The PDK used here is IHP SG13G2 with a modified .lib file: the timing, capacitance and power values were changed, while the .lef, .gds and wire RC files are unchanged. All results below are for the modified .lib, and differ from what the original PDK gives.

--- config.mk ---
export PLATFORM = ihp-sg13g2
export DESIGN_NAME = uart_tx_fifo
export DESIGN_NICKNAME = d
export VERILOG_FILES = /design/src/rtl/uart_pkg.sv /design/src/rtl/uart_fifo_mem.sv /design/src/rtl/uart_tx_fifo.sv
export SDC_FILE = /design/constraint.sdc
export NUM_CORES = 1
export LEC_CHECK = 0
export ABC_AREA = 1
export BUFFER_PORTS_ARGS = -buffer_cell sg13g2_buf_2
export CORE_MARGIN = 20
export CORE_UTILIZATION = 46
export DETAILED_ROUTE_END_ITERATION = 10
export LIB_FILES = /design/modified/sg13g2_stdcell_typ_1p20V_25C.lib
export SLEW_MARGIN = 20
export SYNTH_ARGS = -nofsm -noshare
export SYNTH_HDL_FRONTEND = slang
export SYNTH_SLANG_ARGS = --single-unit
--- constraint.sdc ---
create_clock -name clk -period 1 [get_ports clk]
set_input_delay 0.2 -clock clk [delete_from_list [all_inputs] [get_ports clk]]
set_output_delay 0.2 -clock clk [all_outputs]
set_load 0.005 [all_outputs]
--- src/rtl/uart_pkg.sv ---
// Shared definitions for the UART byte path: data width, default TX FIFO
// depth and the output-stage state encoding reused by the RX-side FIFO.
package uart_pkg;

    localparam int DATA_W   = 8;
    localparam int TX_DEPTH = 16;

    typedef enum logic {
        ST_IDLE = 1'b0,
        ST_HOLD = 1'b1
    } fifo_out_state_t;

endpackage

--- src/rtl/uart_fifo_mem.sv ---
// Storage array for the UART FIFOs: one synchronous write port and one
// asynchronous read port. Contents are never reset; the pointers that
// index them are what define which entries hold valid data.
module uart_fifo_mem #(
    parameter  int DATA_W = uart_pkg::DATA_W,
    parameter  int DEPTH  = uart_pkg::TX_DEPTH,
    localparam int AW     = $clog2(DEPTH)
) (
    input  logic              clk,
    input  logic              wr_en,
    input  logic [AW-1:0]     wr_addr,
    input  logic [DATA_W-1:0] wr_data,
    input  logic [AW-1:0]     rd_addr,
    output logic [DATA_W-1:0] rd_data
);

    logic [DATA_W-1:0] mem [DEPTH];

    // Store the incoming byte at the write address when enabled.
    always_ff @(posedge clk) begin
        if (wr_en) begin
            mem[wr_addr] <= wr_data;
        end
    end

    assign rd_data = mem[rd_addr];

endmodule

--- src/rtl/uart_tx_fifo.sv ---
// Byte buffer in front of the UART transmitter. Bytes written by the host
// go through a circular array and are handed to the transmitter through a
// registered valid/ready output stage, so the host need not pace writes
// to the baud rate. Occupancy counts the array plus the output register.
module uart_tx_fifo #(
    parameter  int DATA_W = uart_pkg::DATA_W,
    parameter  int DEPTH  = uart_pkg::TX_DEPTH,
    localparam int AW     = $clog2(DEPTH),
    localparam int CW     = $clog2(DEPTH + 2)
) (
    input  logic              clk,
    input  logic              rst,
    input  logic              wr_en,
    input  logic [DATA_W-1:0] wr_data,
    output logic              full,
    output logic              empty,
    output logic [CW-1:0]     count,
    output logic              overflow,
    input  logic              ovf_clr,
    output logic [DATA_W-1:0] tx_data,
    output logic              tx_valid,
    input  logic              tx_ready
);

    import uart_pkg::*;

    logic [AW-1:0]     wr_ptr;
    logic [AW-1:0]     rd_ptr;
    logic [CW-1:0]     arr_count;
    logic [DATA_W-1:0] rd_data;
    logic              arr_empty;
    logic              do_write;
    logic              do_pop;
    fifo_out_state_t   state;

    assign arr_empty = (arr_count == '0);
    assign full      = (arr_count == CW'(DEPTH));
    assign empty     = arr_empty && !tx_valid;
    assign count     = arr_count + {{(CW-1){1'b0}}, tx_valid};

    // A full array drops the write even if a pop frees a slot this cycle.
    assign do_write  = wr_en && !full;
    // The output register reloads when it is empty or being taken.
    assign do_pop    = !arr_empty && ((state == ST_IDLE) || tx_ready);

    uart_fifo_mem #(
        .DATA_W (DATA_W),
        .DEPTH  (DEPTH)
    ) u_mem (
        .clk     (clk),
        .wr_en   (do_write),
        .wr_addr (wr_ptr),
        .wr_data (wr_data),
        .rd_addr (rd_ptr),
        .rd_data (rd_data)
    );

    // Advance the circular pointers; DEPTH is a power of two so they wrap naturally.
    always_ff @(posedge clk or negedge rst) begin
        if (!rst) begin
            wr_ptr <= '0;
            rd_ptr <= '0;
        end else begin
            if (do_write) begin
                wr_ptr <= wr_ptr + AW'(1);
            end
            if (do_pop) begin
                rd_ptr <= rd_ptr + AW'(1);
            end
        end
    end

    // Track array occupancy; a simultaneous write and pop leaves it unchanged.
    always_ff @(posedge clk or negedge rst) begin
        if (!rst) begin
            arr_count <= '0;
        end else begin
            case ({do_write, do_pop})
                2'b10:   arr_count <= arr_count + CW'(1);
                2'b01:   arr_count <= arr_count - CW'(1);
                default: arr_count <= arr_count;
            endcase
        end
    end

    // Output stage: load the oldest byte, hold it until taken, reload back-to-back.
    always_ff @(posedge clk or negedge rst) begin
        if (!rst) begin
            state    <= ST_IDLE;
            tx_valid <= 1'b0;
            tx_data  <= '0;
        end else begin
            case (state)
                ST_IDLE: begin
                    if (!arr_empty) begin
                        tx_data  <= rd_data;
                        tx_valid <= 1'b1;
                        state    <= ST_HOLD;
                    end
                end
                ST_HOLD: begin
                    if (tx_ready) begin
                        if (!arr_empty) begin
                            tx_data <= rd_data;
                        end else begin
                            tx_valid <= 1'b0;
                            state    <= ST_IDLE;
                        end
                    end
                end
                default: begin
                    tx_valid <= 1'b0;
                    state    <= ST_IDLE;
                end
            endcase
        end
    end

    // Sticky overflow: a dropped write sets it and wins over a clear request.
    always_ff @(posedge clk or negedge rst) begin
        if (!rst) begin
            overflow <= 1'b0;
        end else if (wr_en && full) begin
            overflow <= 1'b1;
        end else if (ovf_clr) begin
            overflow <= 1'b0;
        end
    end

endmodule

--- ihp-sg13g2_excerpts/config.mk ---
# Some lines of ihp-sg13g2/config.mk
# The design's config.mk overrides what is set with ?=.
export DONT_USE_CELLS += \
sg13g2_lgcp_1 \
sg13g2_sighold \
sg13g2_slgcp_1 \
sg13g2_dfrbp_2
export IO_PLACER_V ?= Metal2
export IO_PLACER_H ?= Metal3
export CORE_MARGIN ?= 17.5
export PLACE_DENSITY ?= 0.65
export MIN_ROUTING_LAYER    ?= Metal2
export MAX_ROUTING_LAYER    ?= Metal5
--- ihp-sg13g2_excerpts/tech.lef ---
# Some lines of ihp-sg13g2/lef/sg13g2_tech.lef
LAYER Metal2
  TYPE ROUTING ;
  DIRECTION VERTICAL ;
  PITCH 0.48 ;
  WIDTH 0.20 ;
END Metal2
LAYER Metal3
  TYPE ROUTING ;
  DIRECTION HORIZONTAL ;
  PITCH 0.42 ;
  WIDTH 0.20 ;
END Metal3
LAYER Metal4
  TYPE ROUTING ;
  DIRECTION VERTICAL ;
  PITCH 0.48 ;
  WIDTH 0.20 ;
END Metal4
LAYER Metal5
  TYPE ROUTING ;
  DIRECTION HORIZONTAL ;
  PITCH 0.42 ;
  WIDTH 0.20 ;
END Metal5
# Some lines of ihp-sg13g2/lef/sg13g2_stdcell.lef
SITE CoreSite
  CLASS CORE ;
  SIZE 0.48 BY 3.78 ;
END CoreSite
--- ihp-sg13g2_excerpts/setRC.tcl ---
# Some lines of ihp-sg13g2/setRC.tcl
# Resistance in kohm and capacitance in pF, per um of wire. Final timing uses extracted values instead.
set_layer_rc -layer Metal2 -resistance 2.53519E-03 -capacitance 1.69121E-04
set_layer_rc -layer Metal3 -resistance 1.54329E-03 -capacitance 1.82832E-04
set_layer_rc -layer Metal4 -resistance 6.31424E-04 -capacitance 1.66454E-04
set_layer_rc -layer Metal5 -resistance 6.84051E-04 -capacitance 8.57431E-05
set_wire_rc -signal -resistance 2.07259E-03 -capacitance 1.73072E-04
set_wire_rc -clock -resistance 2.48603E-03 -capacitance 1.44812E-04
--- ihp-sg13g2_excerpts/modified/cells.lib ---
/* Modified .lib (not the original IHP SG13G2 values) */
/* Excerpt of the modified library that the flow read. Cells: for some kinds of gate, the type with
   the most instances after synthesis of the first run. Some cells of the worst setup path after
   layout of the first run are included. Delay tables are given for some arcs of that path, cut to
   the rows and columns near its slews and loads. Where several tables fit an arc's edges, the
   slowest sets its delay; tables that set no delay on this path are left out. The other tables are
   samples, cut to their first index points. Everything else is left out. */
/* /design/modified/sg13g2_stdcell_typ_1p20V_25C.lib (modified) */
library (sg13g2_stdcell_typ_1p20V_25C) {
  delay_model : table_lookup;
  capacitive_load_unit (1,pf);
  leakage_power_unit : "1pW";
  time_unit : "1ns";
  voltage_unit : "1V";
  input_threshold_pct_fall : 50;
  input_threshold_pct_rise : 50;
  nom_voltage : 1.2;
  output_threshold_pct_fall : 50;
  output_threshold_pct_rise : 50;
  slew_lower_threshold_pct_fall : 20;
  slew_lower_threshold_pct_rise : 20;
  slew_upper_threshold_pct_fall : 80;
  slew_upper_threshold_pct_rise : 80;
  power_lut_template (POWER_7x7ds1) {
    variable_1 : input_transition_time;
    variable_2 : total_output_net_capacitance;
  }
  lu_table_template (TIMING_DELAY_7x7ds1) {
    variable_1 : input_net_transition;
    variable_2 : total_output_net_capacitance;
  }
  power_lut_template (passive_POWER_7x1ds1) {
    variable_1 : input_transition_time;
  }
  cell (sg13g2_a21oi_1) {
    area : 9.072;
    cell_leakage_power : 67.5414;
    pin (Y) {
      direction : "output";
      function : "!((A1*A2)+B1)";
      timing () {
        related_pin : "A1";
        timing_sense : negative_unate;
        timing_type : combinational;
        cell_rise (TIMING_DELAY_7x7ds1) {
          index_1 ("0.0186, 0.0966, 0.174");
          index_2 ("0.001, 0.0234, 0.039");
          values ( \
            "0.0384664, 0.146536, 0.220364", \
            "0.0595712, 0.173153, 0.247328", \
            "0.071124, 0.195531, 0.270649" \
          );
        }
      }
    }
    pin (A1) {
      direction : "input";
      capacitance : 0.00379754;
    }
    pin (A2) {
      direction : "input";
      capacitance : 0.00384236;
    }
    pin (B1) {
      direction : "input";
      capacitance : 0.00362665;
    }
  }
  cell (sg13g2_and2_1) {
    area : 9.072;
    cell_leakage_power : 119.721;
    pin (X) {
      direction : "output";
      function : "(A*B)";
      timing () {
        related_pin : "A";
        timing_sense : positive_unate;
        timing_type : combinational;
        cell_rise (TIMING_DELAY_7x7ds1) {
          index_1 ("0.0186, 0.0966");
          index_2 ("0.001, 0.0234, 0.039");
          values ( \
            "0.0596677, 0.121574, 0.160907", \
            "0.0886385, 0.151421, 0.190685" \
          );
        }
      }
    }
    pin (A) {
      direction : "input";
      capacitance : 0.00277139;
    }
    pin (B) {
      direction : "input";
      capacitance : 0.00276437;
    }
  }
  cell (sg13g2_buf_1) {
    area : 7.2576;
    cell_leakage_power : 110.317;
    pin (X) {
      direction : "output";
      function : "A";
    }
    pin (A) {
      direction : "input";
      capacitance : 0.00224076;
    }
  }
  cell (sg13g2_buf_2) {
    area : 9.072;
    pin (X) {
      direction : "output";
      function : "A";
      timing () {
        related_pin : "A";
        timing_sense : positive_unate;
        timing_type : combinational;
        cell_fall (TIMING_DELAY_7x7ds1) {
          index_1 ("0.0186, 0.0966");
          index_2 ("0.001, 0.0468");
          values ( \
            "0.0476172, 0.095603", \
            "0.0759164, 0.124916" \
          );
        }
      }
    }
    pin (A) {
      direction : "input";
      capacitance : 0.00259307;
    }
  }
  cell (sg13g2_dfrbpq_1) {
    area : 48.9888;
    cell_leakage_power : 321.625;
    pin (Q) {
      direction : "output";
      function : "IQ";
    }
    pin (CLK) {
      direction : "input";
      capacitance : 0.00354519;
      internal_power () {
        rise_power (passive_POWER_7x1ds1) {
          index_1 ("0.0186, 0.0966");
          values ( \
            "0.013919, 0.0134322" \
          );
        }
      }
    }
    pin (D) {
      direction : "input";
      capacitance : 0.00181711;
    }
    pin (RESET_B) {
      direction : "input";
      capacitance : 0.00651092;
    }
    ff (IQ,IQN) {
      clear : "RESET_B'";
      clocked_on : "CLK";
      next_state : "D";
    }
  }
  cell (sg13g2_dfrbpq_2) {
    area : 50.8032;
    pin (Q) {
      direction : "output";
      function : "IQ";
      timing () {
        related_pin : "CLK";
        timing_sense : non_unate;
        timing_type : rising_edge;
        cell_rise (TIMING_DELAY_7x7ds1) {
          index_1 ("0.0186, 0.0966, 0.174");
          index_2 ("0.001, 0.0468");
          values ( \
            "0.159105, 0.227283", \
            "0.194777, 0.262946", \
            "0.219179, 0.287333" \
          );
        }
      }
    }
    pin (CLK) {
      direction : "input";
      capacitance : 0.0035572;
    }
    pin (D) {
      direction : "input";
      capacitance : 0.0018218;
    }
    pin (RESET_B) {
      direction : "input";
      capacitance : 0.00656732;
    }
    ff (IQ,IQN) {
      clear : "RESET_B'";
      clocked_on : "CLK";
      next_state : "D";
    }
  }
  cell (sg13g2_inv_1) {
    area : 5.4432;
    cell_leakage_power : 36.5419;
    pin (Y) {
      direction : "output";
      function : "!(A)";
      timing () {
        related_pin : "A";
        timing_sense : negative_unate;
        timing_type : combinational;
        cell_rise (TIMING_DELAY_7x7ds1) {
          index_1 ("0.0186, 0.0966, 0.174");
          index_2 ("0.001, 0.0234, 0.039");
          values ( \
            "0.0125445, 0.0517871, 0.0781636", \
            "0.0242984, 0.0777012, 0.105129", \
            "0.0301702, 0.0982283, 0.128855" \
          );
        }
      }
    }
    pin (A) {
      direction : "input";
      capacitance : 0.00289612;
    }
  }
  cell (sg13g2_nand2_1) {
    area : 7.2576;
    cell_leakage_power : 60.9342;
    pin (Y) {
      direction : "output";
      function : "!(A*B)";
      internal_power () {
        related_pin : "B";
        rise_power (POWER_7x7ds1) {
          index_1 ("0.0186, 0.0966");
          index_2 ("0.001, 0.0234");
          values ( \
            "0.00297313, 0.00319801", \
            "0.00274062, 0.00299052" \
          );
        }
      }
    }
    pin (A) {
      direction : "input";
      capacitance : 0.0024819;
    }
    pin (B) {
      direction : "input";
      capacitance : 0.00256118;
    }
  }
  cell (sg13g2_nand2_2) {
    area : 10.8864;
    pin (Y) {
      direction : "output";
      function : "!(A*B)";
      timing () {
        related_pin : "A";
        timing_sense : negative_unate;
        timing_type : combinational;
        cell_fall (TIMING_DELAY_7x7ds1) {
          index_1 ("0.0186, 0.0966");
          index_2 ("0.001, 0.0468");
          values ( \
            "0.015545, 0.0719527", \
            "0.027252, 0.0951356" \
          );
        }
      }
    }
    pin (A) {
      direction : "input";
      capacitance : 0.00480879;
    }
    pin (B) {
      direction : "input";
      capacitance : 0.00491329;
    }
  }
  cell (sg13g2_nor2_1) {
    area : 7.2576;
    cell_leakage_power : 61.3634;
    pin (Y) {
      direction : "output";
      function : "!(A+B)";
    }
    pin (A) {
      direction : "input";
      capacitance : 0.00328393;
    }
    pin (B) {
      direction : "input";
      capacitance : 0.00315258;
    }
  }
  cell (sg13g2_nor3_2) {
    area : 16.3296;
    pin (Y) {
      direction : "output";
      function : "!(A+B+C)";
      timing () {
        related_pin : "B";
        timing_sense : negative_unate;
        timing_type : combinational;
        cell_rise (TIMING_DELAY_7x7ds1) {
          index_1 ("0.0186, 0.0966");
          index_2 ("0.001, 0.0468, 0.078");
          values ( \
            "0.0433473, 0.180495, 0.272452", \
            "0.0597932, 0.199987, 0.292308" \
          );
        }
      }
    }
    pin (A) {
      direction : "input";
      capacitance : 0.00622047;
    }
    pin (B) {
      direction : "input";
      capacitance : 0.00621194;
    }
    pin (C) {
      direction : "input";
      capacitance : 0.0060176;
    }
  }
  cell (sg13g2_o21ai_1) {
    area : 9.072;
    cell_leakage_power : 82.316;
    pin (Y) {
      direction : "output";
      function : "!((A1+A2)*B1)";
      timing () {
        related_pin : "A1";
        timing_sense : negative_unate;
        timing_type : combinational;
        cell_rise (TIMING_DELAY_7x7ds1) {
          index_1 ("0.0186, 0.0966");
          index_2 ("0.001, 0.0234");
          values ( \
            "0.0695152, 0.232572", \
            "0.0991622, 0.266273" \
          );
        }
      }
      internal_power () {
        related_pin : "B1";
        rise_power (POWER_7x7ds1) {
          index_1 ("0.0186, 0.0966, 0.174");
          index_2 ("0.001, 0.0234, 0.039");
          values ( \
            "0.00277909, 0.00362184, 0.00360933", \
            "0.00252741, 0.00323452, 0.00329847", \
            "0.00277073, 0.00299714, 0.0032209" \
          );
        }
      }
    }
    pin (A1) {
      direction : "input";
      capacitance : 0.00401214;
    }
    pin (A2) {
      direction : "input";
      capacitance : 0.00397531;
    }
    pin (B1) {
      direction : "input";
      capacitance : 0.00381946;
    }
  }
  cell (sg13g2_tiehi) {
    area : 7.2576;
    cell_leakage_power : 39.4849;
    pin (L_HI) {
      direction : "output";
      function : "1";
    }
  }
  cell (sg13g2_xnor2_1) {
    area : 14.5152;
    cell_leakage_power : 128.546;
    pin (Y) {
      direction : "output";
      function : "!(A^B)";
      timing () {
        related_pin : "B";
        timing_sense : positive_unate;
        timing_type : combinational;
        when : "A";
        cell_fall (TIMING_DELAY_7x7ds1) {
          index_1 ("0.0186, 0.0966");
          index_2 ("0.001, 0.0234");
          values ( \
            "0.0395669, 0.0897545", \
            "0.0571769, 0.108692" \
          );
        }
      }
    }
    pin (A) {
      direction : "input";
      capacitance : 0.00494718;
    }
    pin (B) {
      direction : "input";
      capacitance : 0.00447771;
    }
  }
}
# results with the modified .lib
The excerpt's cells in the synthesized netlist of the first run --
Instances and area:
- nand2_1 | number 213, area of all instances 1545.9 µm²
- dfrbpq_1 | number 152, area of all instances 7446.3 µm²
- o21ai_1 | number 110, area of all instances 997.9 µm²
- inv_1 | number 50, area of all instances 272.2 µm²
- nor2_1 | number 27, area of all instances 196.0 µm²
- nand2_2 | number 25, area of all instances 272.2 µm²
- a21oi_1 | number 23, area of all instances 208.7 µm²
- buf_1 | number 20, area of all instances 145.2 µm²
- xnor2_1 | number 16, area of all instances 232.2 µm²
- buf_2 | number 10, area of all instances 90.7 µm²
- and2_1 | number 8, area of all instances 72.6 µm²
- tiehi | number 1, area of all instances 7.3 µm²
- other types (13) | number 190, area of all instances 2077.5 µm²
- all cells | number 845, area of all instances 13564.5 µm²

Cell delays on the worst setup path of the routed design of the first run --
Extracted parasitics: loads include the wires, and delays are computed at the effective capacitance, not at the whole load.
Launch: path kind register to output, launch clock arrival 0.2855 ns
Arcs:
- dfrbpq_2 | timing arc CLK->Q, edges rise->rise, input wire delay 0.0000 ns, input slew 0.0196 ns, load capacitance 0.0164 pF, cell delay 0.1825 ns, arrival at the output 0.4680 ns
- buf_8 | timing arc A->X, edges rise->rise, input wire delay 0.0001 ns, input slew 0.0439 ns, load capacitance 0.0137 pF, cell delay 0.0570 ns, arrival at the output 0.5251 ns
- nand2_2 | timing arc A->Y, edges rise->fall, input wire delay 0.0002 ns, input slew 0.0167 ns, load capacitance 0.0161 pF, cell delay 0.0337 ns, arrival at the output 0.5590 ns
- nor3_2 | timing arc B->Y, edges fall->rise, input wire delay 0.0001 ns, input slew 0.0341 ns, load capacitance 0.0093 pF, cell delay 0.0716 ns, arrival at the output 0.6308 ns
- nand2_1 | timing arc A->Y, edges rise->fall, input wire delay 0.0001 ns, input slew 0.0621 ns, load capacitance 0.0052 pF, cell delay 0.0351 ns, arrival at the output 0.6659 ns
- xnor2_1 | timing arc B->Y, edges fall->fall, input wire delay 0.0000 ns, input slew 0.0268 ns, load capacitance 0.0035 pF, cell delay 0.0470 ns, arrival at the output 0.7130 ns
- buf_2 | timing arc A->X, edges fall->fall, input wire delay 0.0000 ns, input slew 0.0258 ns, load capacitance 0.0083 pF, cell delay 0.0578 ns, arrival at the output 0.7708 ns
End of the path: arrival time 0.7709 ns, required time 0.8000 ns, slack 0.0291 ns

# results with the modified .lib
==> results of run 1 <==
[cells in the final DEF (no fill, tap or decap), drive strengths merged]
| cell | netlist | routed |
|---|---|---|
| nand3 | 68 | 68 |
| dfrbpq | 152 | 152 |
| nand4 | 32 | 32 |
| buf | 49 | 171 |
| nand2 | 238 | 238 |
| a21o | 1 | 1 |
| nor2b | 4 | 4 |
| inv | 59 | 59 |
| and2 | 8 | 8 |
| tiehi | 1 | 128 |
| a21oi | 23 | 23 |
| nor2 | 29 | 29 |
| nand2b | 52 | 52 |
| nor3 | 1 | 1 |
| xor2 | 2 | 2 |
| o21ai | 110 | 110 |
| xnor2 | 16 | 16 |
[metrics by stage]
step                power [mW]  instance area, um^2
finish                    31.8                16500
global route              33.1                16500
CTS                       31.8                16500
detailed placement        23.7                14900
global placement          23.6                14900
floorplan                 21.5                14500
[per-layer routing]
layer / up-vias / wire length [um] / global-route usage, % / share of wire, %
Metal1: 3229 / - / - / -
Metal2: 2745 / 12900 / 18.2 / 50
Metal3: 114 / 12100 / 13.3 / 47
Metal4: 3 / 576 / 0.0495 / 2.2
Metal5: - / 7 / 0 / 0.027
[repair_timing]
| item | 4_1_cts | 5_1_grt |
|---|---|---|
| setup buffers | 0 | 4 |
| gates resized for setup | 4 | 6 |
| setup endpoints to repair | 2 | 8 |
| hold buffers | 0 | 0 |
| pin swaps | 0 | 3 |
[worst max path at each step]
stage,startpoint,end,slack [ps],cells after the start
2_1_floorplan,arr_count[0]$_DFFE_PN0P_,u_mem.mem[5][0]$_DFFE_PP_,260,12
3_3_place_gp,rd_ptr[1]$_DFFE_PN0P_,tx_data[3]$_DFFE_PN0P_,110,8
3_5_place_dp,rd_ptr[0]$_DFFE_PN0P_,tx_data[5]$_DFFE_PN0P_,100,8
4_1_cts,arr_count[0]$_DFFE_PN0P_,count[4],8,6
5_1_grt,arr_count[0]$_DFFE_PN0P_,count[4],-50,6
6_report,arr_count[0]$_DFFE_PN0P_,count[4],30,6
[sequential cells by signal, summed over array words and instances (netlist names)]
signal	cells
rd_ptr	4
tx_data	8
wr_ptr	4
arr_count	5
u_mem.mem	128
overflow	1
state	1
tx_valid	1
[final cells by class]
type | count | area share (%)
multi-input combinational | 584 | 30.7
sequential | 152 | 45.0
timing repair buffer | 114 | 6.63
tie | 128 | 5.61
clock buffer | 57 | 9.79
inverter | 59 | 2.18
[worst max-delay path, cell delays in order (launching register included)]
cell and delay [ps]:
dfrbpq_2 180, buf_8 60, nand2_2 30, nor3_2 70, nand2_1 40, xnor2_1 50
buf_2 60
[logic make-up (layout without fill, tap and decap cells)]
group                  after synthesis  count (layout)
AO/OA/AOI/OAI                      134             134
buffers and inverters              108             230
flip-flops                         152             152
other                                1             128
XOR/XNOR                            18              18
AND/OR/NAND/NOR                    432             432
[power by group through the flow]
stage          Combinational, mW  Sequential (mW)  Clock, mW
2_1_floorplan               5.75             15.7          0
3_3_place_gp                7.60             16.0          0
3_5_place_dp                7.69             16.0          0
4_1_cts                     7.76             16.0       8.01
5_1_grt                     8.60             16.2       8.31
6_report                    7.78             16.0       7.96
==> results summary, run 1 <==
The total core area came out at 28500 um^2. The average cell area after synthesis came out at 16.1 um^2. The final routed wirelength across all metal layers came out at 25600 um. The final estimated routing congestion in global placement is 0.498.

The clock latency of the later-clocked register in the worst-skew pair is 290 ps. The register-to-register setup slack came out at 90 ps. The data required time of the worst path came out at 800 ps. The count of non-filler cells in the finished layout came out at 1094. The global-route wire length before repair came out at 39600 um. The CTS tree is done. The area fraction of the dominant cell type after synthesis is 54.9%. The flip-flop and latch count after synthesis is 152.

The worst setup path is launched from a register. The synthesis warning total came out at 1. In this run switching power makes up 21.9% of total power. The share of the Yosys chip area taken by registers is 54.9%.

The critical path in this run is classified as reg -> out. The final HPWL from detailed placement is 19100 um. The period utilization is 97.1%. Summing the areas of all and, or, nand and nor instances in the mapped netlist gives 26.5% of the synthesized area.

At the end of the flow the core is filled with cells to 58.1%. The cell count after synthesis came out at 845. The residual overflow from global routing is 0.

Setup repair after global routing could not meet its margin everywhere. The multiplexer share of the synthesized area is 0%. The starting density of the core is 47.6%. The count of endpoints failing hold in the final timing report is 0.

The largest driver fanout on the critical path came out at 3. OpenSTA, run right after detailed placement, puts the worst setup slack at 98.8 ps. The worst hold margin came out at 50.0 ps. In this run the critical register-to-register path is launched from arr_count[0]$_DFFE_PN0P_.

The number of antenna diodes in the final layout is 0. The worst hold-check path type is in -> reg. Cells with a size suffix above 1 make up 14.7% of the layout. The clock drives 152 sinks. The final reports fail on fanout limit. Clock-pin slew was measured on the worst setup and hold paths at 20 ps. The destination of the worst register-to-register timing path is u_mem.mem[4][5]$_DFFE_PP_. Detailed routing inserted a total of 6091 vias.

The number of antenna violations at the first check in global routing is 0. The number of pins exceeding their max-slew limit in the final report came out at 0. The clock network power share is 25.1%.

For this design the static power due to leakage is 596 nW. In this run the clock root is driven by a buf_8. The number of setup violations in the final report came out at 0. In this run the power spent charging and discharging nets is 6.96 mW. The share of power burned in combinational logic came out at 24.5%.

Across the whole layout, storage elements account for 7450 um^2. The I/O pin count came out at 30. The transition time at the pin with the least slew margin is 222 ps.

The predominant post-synthesis flop cell is dfrbpq_1. The setup TNS after final layout is 0 ps. After layout, the worst setup slack is 29.1 ps.

The hold path startpoint is ovf_clr. The largest total area in the synthesized netlist belongs to dfrbpq_1. The share of the synthesized netlist area taken by xor and xnor gates came out at 1.93%. The cell area after synthesis came out at 13600 um^2. The tool flagged a number of max-cap violations equal to 0. In the routed layout, each cell is associated on average with a via count of 5.57. The flow ran to the end, but the final reports show violations. The inserted tap cell count is 0. The buffer levels on the longest clock path came out at 3. VDD sags by at most 48.2 mV. The clock arrives with 14.6 ps of skew. The first detailed-routing pass took 4 iterations. The average wire per standard cell came out at 23.4 um. The floorplan step set the die height to 212 um. After filler insertion, the fill cell instance count of the layout stands at 1550.

Measured in cells, the most critical reg-to-reg path has a length of 12. The portion of total power attributed to sequential cells is 50.4%. In this run the tightest slew margin relative to its limit is 91.2%. The commonest cells after synthesis are nand2_1 (213), dfrbpq_1 (152), o21ai_1 (110), nand3_1 (68), nand2b_1 (51).

Summing the areas of all compound-gate instances in the mapped netlist gives 8.99% of the synthesized area. The most common cell in the netlist is nand2_1. CTS built an H-tree with a depth of 5. The netlist uses 25 different library cells. The count of input and output buffers is 29. STA classifies the critical path endpoint as a primary output. The area growth from synthesis to layout came out at 22.0%. The residual antenna-violating net count after detailed routing is 0. For this run, design rule violations remaining after detail routing come to 0. The via count of the first global-routing pass is 6119. The pin count of the biggest net entering global routing is 17.

After the first detailed-routing iteration, the DRC count stood at 230. The overall global routing resource usage came out at 7.76%. The worst path arrival time is 770 ps. In the final layout, the multi-input gates occupy 5090 um^2. Sorting the synthesized cells by area gives the leading types as dfrbpq_1 (55%), nand2_1 (11%), o21ai_1 (7.4%). The time the worst path needs with I/O delays and setup came out at 971 ps. The areal power density over the cells came out at 1920 nW/um^2. Derived from the worst setup path, the maximum achievable clock frequency is 1.03 GHz. The number of buffers created by CTS is 49.

The horizontal die dimension is 212 um. The main combinational cell family by area after synthesis is simple AND/OR/NAND/NOR gates. The number of placement rows came out at 44. Cell internal power was estimated by the tool at 24.8 mW. The max-fanout violation count is 1. The worst hold path terminates at overflow$_DFFE_PN0P_.

The worst hold path passes through 2 cells. The number of nets in the final layout is 1101. The floorplan die area is 44800 um^2.

The total instance count after detailed placement came out at 1034.
No activity file was read; power rests on OpenSTA's default activity.
==> run 2, diff against run 1 <==
Settings changed: RECOVER_POWER set to 100.
Clock period 1 ns to 1.05 ns, I/O delays scaled along.
# results with the modified .lib
==> run 2 against run 1 <==
The run still ends with fanout limit unresolved. Critical path type unchanged. First-iteration DRC count shrank 8.7%. Total power down 5.4%. Clock skew fell by 5.9 ps. Sequential power down 5%. Die area unchanged. Global-route usage is essentially flat.
==> results summary, run 2 (same netlist as run 1, synthesis figures left out) <==
The data required time of the worst path came out at 840 ps (+40 ps). The residual antenna-violating net count after detailed routing is 0 (unchanged). The internal power contribution is 23.4 mW (-5.4%). The I/O pin count came out at 30 (unchanged). The number of H-tree branching levels came out at 5 (unchanged). The share of power burned in combinational logic came out at 24.0% (-0.5 points). The final reports fail on fanout limit. The period utilization is 92.9%. The worst path arrival time came out at 770 ps (about the same). The clock network power share came out at 25.3% (+0.2 points).

The global-route wire length before repair came out at 40300 um (+1.7%). The number of buffers created by CTS was 49 (unchanged). The layout cell share with drive strength beyond 1 came out at 13.7% (-0.97 points). The clock latency of the later-clocked register in the worst-skew pair came out at 280 ps (about the same). TritonCTS built the clock tree.

The worst setup path is launched from a register. The critical path in this run is classified as reg -> out. The filler cell count in the final layout came to 1559 (+0.58%). The areal power density over the cells came out at 1830 nW/um^2 (-4.8%). The achievable frequency is 1.03 GHz. The switching power summed over all nets came to 6.61 mW (-5.1%). The flow ran to the end, but the final reports show violations. The floorplan die area is 44800 um^2 (unchanged). The starting DRC count in detailed routing came out at 210 (-8.7%). The iteration count of the initial detailed-routing pass is 5 (+1). The average wire per standard cell came to 23.3 um (-0.33%). The post-route Metal2 wirelength came out at 12600 um (-2.7%). The overall global routing resource usage was 7.80% (+0.048 points). The Metal3 wire length is 12200 um (+0.73%). The transition time at the pin with the least slew margin was 223 ps (+0.785 ps). The final routed wirelength across all metal layers came to 25500 um (-0.60%). The register with the highest flop count is u_mem.mem. The number of antenna violations at the first check in global routing came out at 0 (unchanged).

The DRC violation count after routing came out at 0 (unchanged). The library cell used most frequently in the layout, excluding fill and tap cells, is nand2_1. The number of pins exceeding their max-slew limit in the final report is 0 (unchanged).

In the final layout, the registers with the most flip-flops are u_mem.mem x128, tx_data x8, arr_count x5. The number of maximum-capacitance constraint violations is 0 (unchanged). The final HPWL from detailed placement came to 18900 um (-0.98%).

The die outline height came to 212 um (unchanged). The horizontal die dimension is 212 um (unchanged). The clock tree skew after final layout is 8.69 ps (-5.92 ps). The total clock sinks came out at 152 (unchanged). For the finished layout, the period the worst path requires is 976 ps. The area growth from synthesis to layout is 21.2%.

The summed area of non-filler cells in the final layout came out at 16400 um^2 (-0.65%). The worst hold margin is 66.7 ps (+16.7 ps). The max-fanout violation count is 1 (unchanged). The leakage power is 598 nW (+0.24%).

The buffer levels on the longest clock path came to 3 (unchanged). The max-slew headroom at the worst pin came out at 91.1% (about the same). The number of setup violations in the final report came out at 0 (unchanged). The largest stage delay on the critical path came out at 180 ps (about the same).

The number of placement rows is 44 (unchanged). The cell sitting at the root of the clock tree is a buf_8. The largest driver fanout on the critical path is 5 (+2).

The count of endpoints failing hold in the final timing report is 0 (unchanged). The count of input and output buffers is 29 (unchanged). The inserted tap cell count is 0 (unchanged). The flip-flop count of the largest register, all copies and words added came to 128 (unchanged).

STA classifies the critical path endpoint as a primary output. The total core area was 28500 um^2 (unchanged). The number of antenna cells inserted is 0 (unchanged). In the layout the commonest cells are nand2_1 (212), dfrbpq_1 (151), tiehi (128). The placed standard-cell area came to 14800 um^2 (-0.53%).

The starting density of the core is 47.6% (unchanged). The number of vias in the routed layout was 6066 (-0.41%). Traced cell by cell, the critical path runs through buf_8 -> nand2_2 -> nor3_2 -> nand2_1 -> xnor2_1 -> buf_2. The switching fraction of total power is 22.0% (+0.055 points).

The residual overflow from global routing is 0 (unchanged). The pin count of the biggest net entering global routing was 17 (unchanged). The worst vdd rail ir drop is 45.4 mV (-5.8%). The clock-pin slew on the worst setup and hold paths was 20 ps (about the same).

The final estimated routing congestion in global placement came to 0.498 (-0.12%). The count of non-filler cells in the finished layout came out at 1091 (-0.27%). The min-delay analysis places its worst path in the category in -> reg.

The portion of total power attributed to sequential cells is 50.7% (+0.3 points). The via count of the first global-routing pass is 6309 (+3.1%). The amount of wire on Metal4 after detailed routing is 655 um (+14%). The via density per instance is 5.56 (-0.14%). The total instance count after detailed placement is 1033 (-0.097%). On the critical path, the stage with the largest delay is an instance of dfrbpq_2. The number of nets in the final layout is 1098 (-0.27%).
run 2: power groups by stage:
| stage | combinational (mW) | clock, mW | sequential [mW] |
|---|---|---|---|
| final | 7.20 | 7.61 | 15.2 |
| after floorplan | 5.48 | 0 | 15.0 |
| after CTS | 7.15 | 7.67 | 15.2 |
| after global routing | 7.98 | 7.96 | 15.4 |
| after detailed placement | 7.09 | 0 | 15.3 |
| after global placement | 6.99 | 0 | 15.3 |
run 2: worst paths after layout:
check / endpoint / slack, ps / start / cells after the start
min in group asynchronous: arr_count[4]$_DFFE_PN0P_ / 170 / rst / 1
worst min register to register: u_mem.mem[13][6]$_DFFE_PP_ / 250 / u_mem.mem[13][6]$_DFFE_PP_ / 2
worst max register to register: tx_data[6]$_DFFE_PN0P_ / 100 / rd_ptr[0]$_DFFE_PN0P_ / 8
max in group asynchronous: tx_data[1]$_DFFE_PN0P_ / 600 / rst / 2
worst max-delay path: count[4] / 70 / arr_count[0]$_DFFE_PN0P_ / 6
worst min-delay path: overflow$_DFFE_PN0P_ / 70 / ovf_clr / 2
run 2: stage by stage:
step | total power, mW | utilization [%] | worst slack, ps | TNS, ps
after global placement | 22.3 | 51.9 | 102 | 0
after CTS | 30.1 | 57.6 | 12.0 | 0
after global routing | 31.4 | 57.7 | -2.07 | -2.07
final | 30.1 | 57.7 | 74.4 | 0
after detailed placement | 22.4 | 51.9 | 102 | 0
after floorplan | 20.5 | - | 312 | 0
run 2: cell type report:
type	count	area [um^2]	area share [%]
inverter	59	359	2.19
sequential	152	7450	45.3
multi-input combinational	584	5090	30.9
clock buffer	57	1620	9.86
tie	128	929	5.65
timing repair buffer	111	996	6.06
run 2: critical path, delay by kind of cell (launching register included):
kind / cells / cell delay [ps]
flops: 1 / 180
buf+inv: 2 / 120
simple gates: 3 / 150
xor+xnor: 1 / 50
run 2: what timing repair did:
item	in CTS	in global routing
gates resized for setup	2	4
cloned	0	0
hold buffers	0	0
setup endpoints to repair	2	2
pin swaps	0	1
setup buffers	0	1
run 2: layer usage:
metal	up-vias	part of all wire [%]	track usage, %
Metal5	-	0.12	0
Metal4	2	2.6	0
Metal3	100	48	13.7
Metal2	2724	49	17.9
Metal1	3240	-	-
==> run 3, diff against run 2 <==
Clock period 1.05 ns to 0.9 ns, I/O delays scaled along.
# results with the modified .lib
==> run 3 against run 2 <==
Total power grew 20%. Register-to-register slack worse by 120 ps. Largest power group unchanged. Non-clock buffer count rose by 56. Combinational power rose by 30%. Largest cell class unchanged. Critical endpoint is now count[2]. The run ends with fanout limit, setup timing unresolved. Worst hold slack lost 17 ps.
==> results summary, run 3 (same netlist as run 1, synthesis figures left out) <==
The startpoint-to-endpoint class of the critical path is reg -> out. The number of antenna violations at the first check in global routing is 0 (unchanged). The number of antenna cells inserted is 0 (unchanged). The cell sitting at the root of the clock tree is a buf_8. The max-slew headroom at the worst pin is 91.0% (-0.15 points).

Setup repair after global routing could not meet its margin everywhere. The final routed wirelength across all metal layers came out at 27600 um (+8.3%). The total core area came out at 28500 um^2 (unchanged).

The number of buffers created by CTS came out at 49 (unchanged). The horizontal die dimension is 212 um (unchanged). The run finished, with violations left. The residual antenna-violating net count after detailed routing is 0 (unchanged). The worst vdd rail ir drop came out at 31.1 mV (-32%). The area growth from synthesis to layout is 28.0%. The type of element launching the critical path is a register. The pin count of the biggest net entering global routing came to 17 (unchanged). The top cell types in the final layout, fill and taps aside, are nand2_1 (212), dfrbpq_1 (147), tiehi (128). The I/O pin count came out at 30 (unchanged).

The filler cell count in the final layout came out at 1501 (-3.7%). The buffer levels on the longest clock path was 3 (unchanged). The global-route wire length before repair is 41500 um (+3.1%).

The final HPWL from detailed placement is 20500 um (+8.7%). The iteration count of the initial detailed-routing pass was 4 (-1). The amount of wire on Metal4 after detailed routing is 825 um (+26%). The critical path ends at count[2]. The clock latency of the later-clocked register in the worst-skew pair is 280 ps (about the same). The number of setup violations in the final report was 5 (+5).

The number of vias in the routed layout is 6257 (+3.1%). The Metal3 wire length is 12800 um (+4.7%). In this run the critical register-to-register path is captured at u_mem.mem[11][0]$_DFFE_PP_. The clock-pin slew on the worst setup and hold paths is 20 ps (about the same). The count of endpoints failing hold in the final timing report is 0 (unchanged). The post-route Metal2 wirelength came out at 13900 um (+11%).

The layout cell share with drive strength beyond 1 is 18.2% (+4.5 points). The starting DRC count in detailed routing came out at 285 (+36%). The data required time of the worst path is 720 ps (-120 ps). The number of nets in the final layout is 1154 (+5.1%).

Tracing the worst setup path back leads to its startpoint at arr_count[0]$_DFFE_PN0P_. The average wire per standard cell is 24.1 um (+3.0%). The register with the most flip-flops in the final layout is u_mem.mem. The max-fanout violation count came out at 1 (unchanged).

The count of input and output buffers is 29 (unchanged). For this design, the slowest cell found on the critical path is dfrbpq_2. The inserted tap cell count came out at 0 (unchanged). The number of placement rows came out at 44 (unchanged). The worst setup path is captured at a primary output.

The final worst slack came out at -34.3 ps (-109 ps). The DRC violation count after routing came to 0 (unchanged). TritonCTS built the clock tree.

The flip-flop count of the largest register, all copies and words added is 128 (unchanged). The via density per instance is 5.46 (-1.9%). The register-to-register setup slack is -20 ps (-120 ps). The final estimated routing congestion in global placement was 0.511 (+2.7%). The achievable frequency is 1.07 GHz. The transition time at the pin with the least slew margin is 226 ps (+3.85 ps). The areal power density over the cells is 2080 nW/um^2 (+14%). The worst hold margin is 49.7 ps (-17.0 ps). The total clock sinks is 152 (unchanged).

The worst path arrival time is 750 ps (-20 ps). The final reports fail on fanout limit, setup timing. The number of H-tree branching levels came out at 5 (unchanged). In the final layout, the registers with the most flip-flops are u_mem.mem x128, tx_data x8, arr_count x5. The largest stage delay on the critical path is 180 ps (about the same).

The number of pins exceeding their max-slew limit in the final report came out at 0 (unchanged). Subtracting the final worst setup slack from the clock period gives 934 ps. The via count of the first global-routing pass is 6243 (-1.0%). The number of buffers added to fix hold violations after cts came to 0 (unchanged). The startpoint identified for the worst register-to-register timing path is arr_count[0]$_DFFE_PN0P_. The leading cell type in the layout, fill and taps excluded is nand2_1. The number of cells on the worst reg-to-reg path is 13 (+5). The die outline height came out at 212 um (unchanged).

The minimum setup slack after placement came out at 35.4 ps (-66.9 ps). The leakage power is 575 nW (-3.9%). The worst hold path belongs to the class in -> reg.

The clock tree skew after final layout is 8.32 ps (-0.375 ps). The overall global routing resource usage is 8.21% (+0.40 points). The signal on the critical path passes through buf_8 -> nand2_2 -> buf_1 -> nor2_2 -> xnor2_1 -> buf_2.

The period utilization is 104%. The largest driver fanout on the critical path is 3 (-2). The floorplan die area is 44800 um^2 (unchanged). The starting density of the core is 47.6% (unchanged). The number of maximum-capacitance constraint violations is 0 (unchanged). The residual overflow from global routing is 0 (unchanged).
-- run 3: changes by cell type in the layout (fill, tap and decap cells not counted), moves of 5 or more --
| cell | previous run | this run |
|---|---|---|
| nor2_2 | 2 | 13 |
| nor2_1 | 27 | 16 |
| a21oi_2 | 0 | 5 |
| buf_8 | 38 | 60 |
| buf_1 | 58 | 78 |
| a21oi_1 | 23 | 18 |
| buf_4 | 12 | 22 |
-- run 3: per-layer routing --
metal,up-vias,part of all wire [%],track usage (%)
Metal1,3349,-,-
Metal2,2763,50,19.4
Metal3,139,46,14.0
Metal4,6,3.0,0
Metal5,-,0.18,0
-- run 3: layout make-up --
class | instances | area (um^2) | share of cell area, %
clock buffer | 57 | 1620 | 9.33
inverter | 59 | 365 | 2.10
multi-input combinational | 584 | 5150 | 29.7
sequential | 152 | 7460 | 42.9
tie | 128 | 929 | 5.35
timing repair buffer | 167 | 1840 | 10.6
-- run 3: worst max-delay path: cells and delay by family (launching register included) --
| kind | cells | cell delay, ps |
|---|---|---|
| flip-flops | 1 | 180 |
| AND/OR/NAND/NOR | 2 | 70 |
| buffers and inverters | 3 | 180 |
| XOR/XNOR | 1 | 50 |
-- run 3: per-stage QoR --
step | instances | power (mW) | TNS [ps] | util (%) | instance area (um^2)
2_1_floorplan | 972 | 23.9 | 0 | - | 14500
3_3_place_gp | 1043 | 26.4 | 0 | 52.5 | 15000
3_5_place_dp | 1043 | 26.5 | 0 | 52.5 | 15000
4_1_cts | 1105 | 35.6 | -104 | 58.5 | 16700
5_1_grt | 1147 | 37.7 | -7120 | 60.9 | 17400
6_report | 1147 | 36.1 | -98.5 | 60.9 | 17400
-- run 3: how the worst min path moves through the flow --
stage | from | slack (ps) | cells past startpoint | to
6_report | wr_data[3] | 50 | 3 | u_mem.mem[13][3]$_DFFE_PP_
5_1_grt | wr_data[3] | 30 | 3 | u_mem.mem[13][3]$_DFFE_PP_
4_1_cts | ovf_clr | 30 | 2 | overflow$_DFFE_PN0P_
3_5_place_dp | rd_ptr[1]$_DFFE_PN0P_ | 240 | 1 | rd_ptr[1]$_DFFE_PN0P_
3_3_place_gp | rd_ptr[1]$_DFFE_PN0P_ | 240 | 1 | rd_ptr[1]$_DFFE_PN0P_
2_1_floorplan | rd_ptr[1]$_DFFE_PN0P_ | 230 | 1 | rd_ptr[1]$_DFFE_PN0P_
-- run 3: where the power goes --
part           total, mW  switching, mW  internal, mW
registers           17.9           1.03          16.8
logic               9.33           4.41          4.92
clock network       8.88           2.57          6.30
total               36.1           8.01          28.1
-- run 3: what timing repair did --
| action | 4_1_cts | 5_1_grt |
|---|---|---|
| setup buffers | 5 | 44 |
| pin swaps | 1 | 13 |
| resized for setup | 12 | 68 |
| hold endpoints to repair | 0 | 0 |
| endpoints found under the setup margin | 6 | 112 |
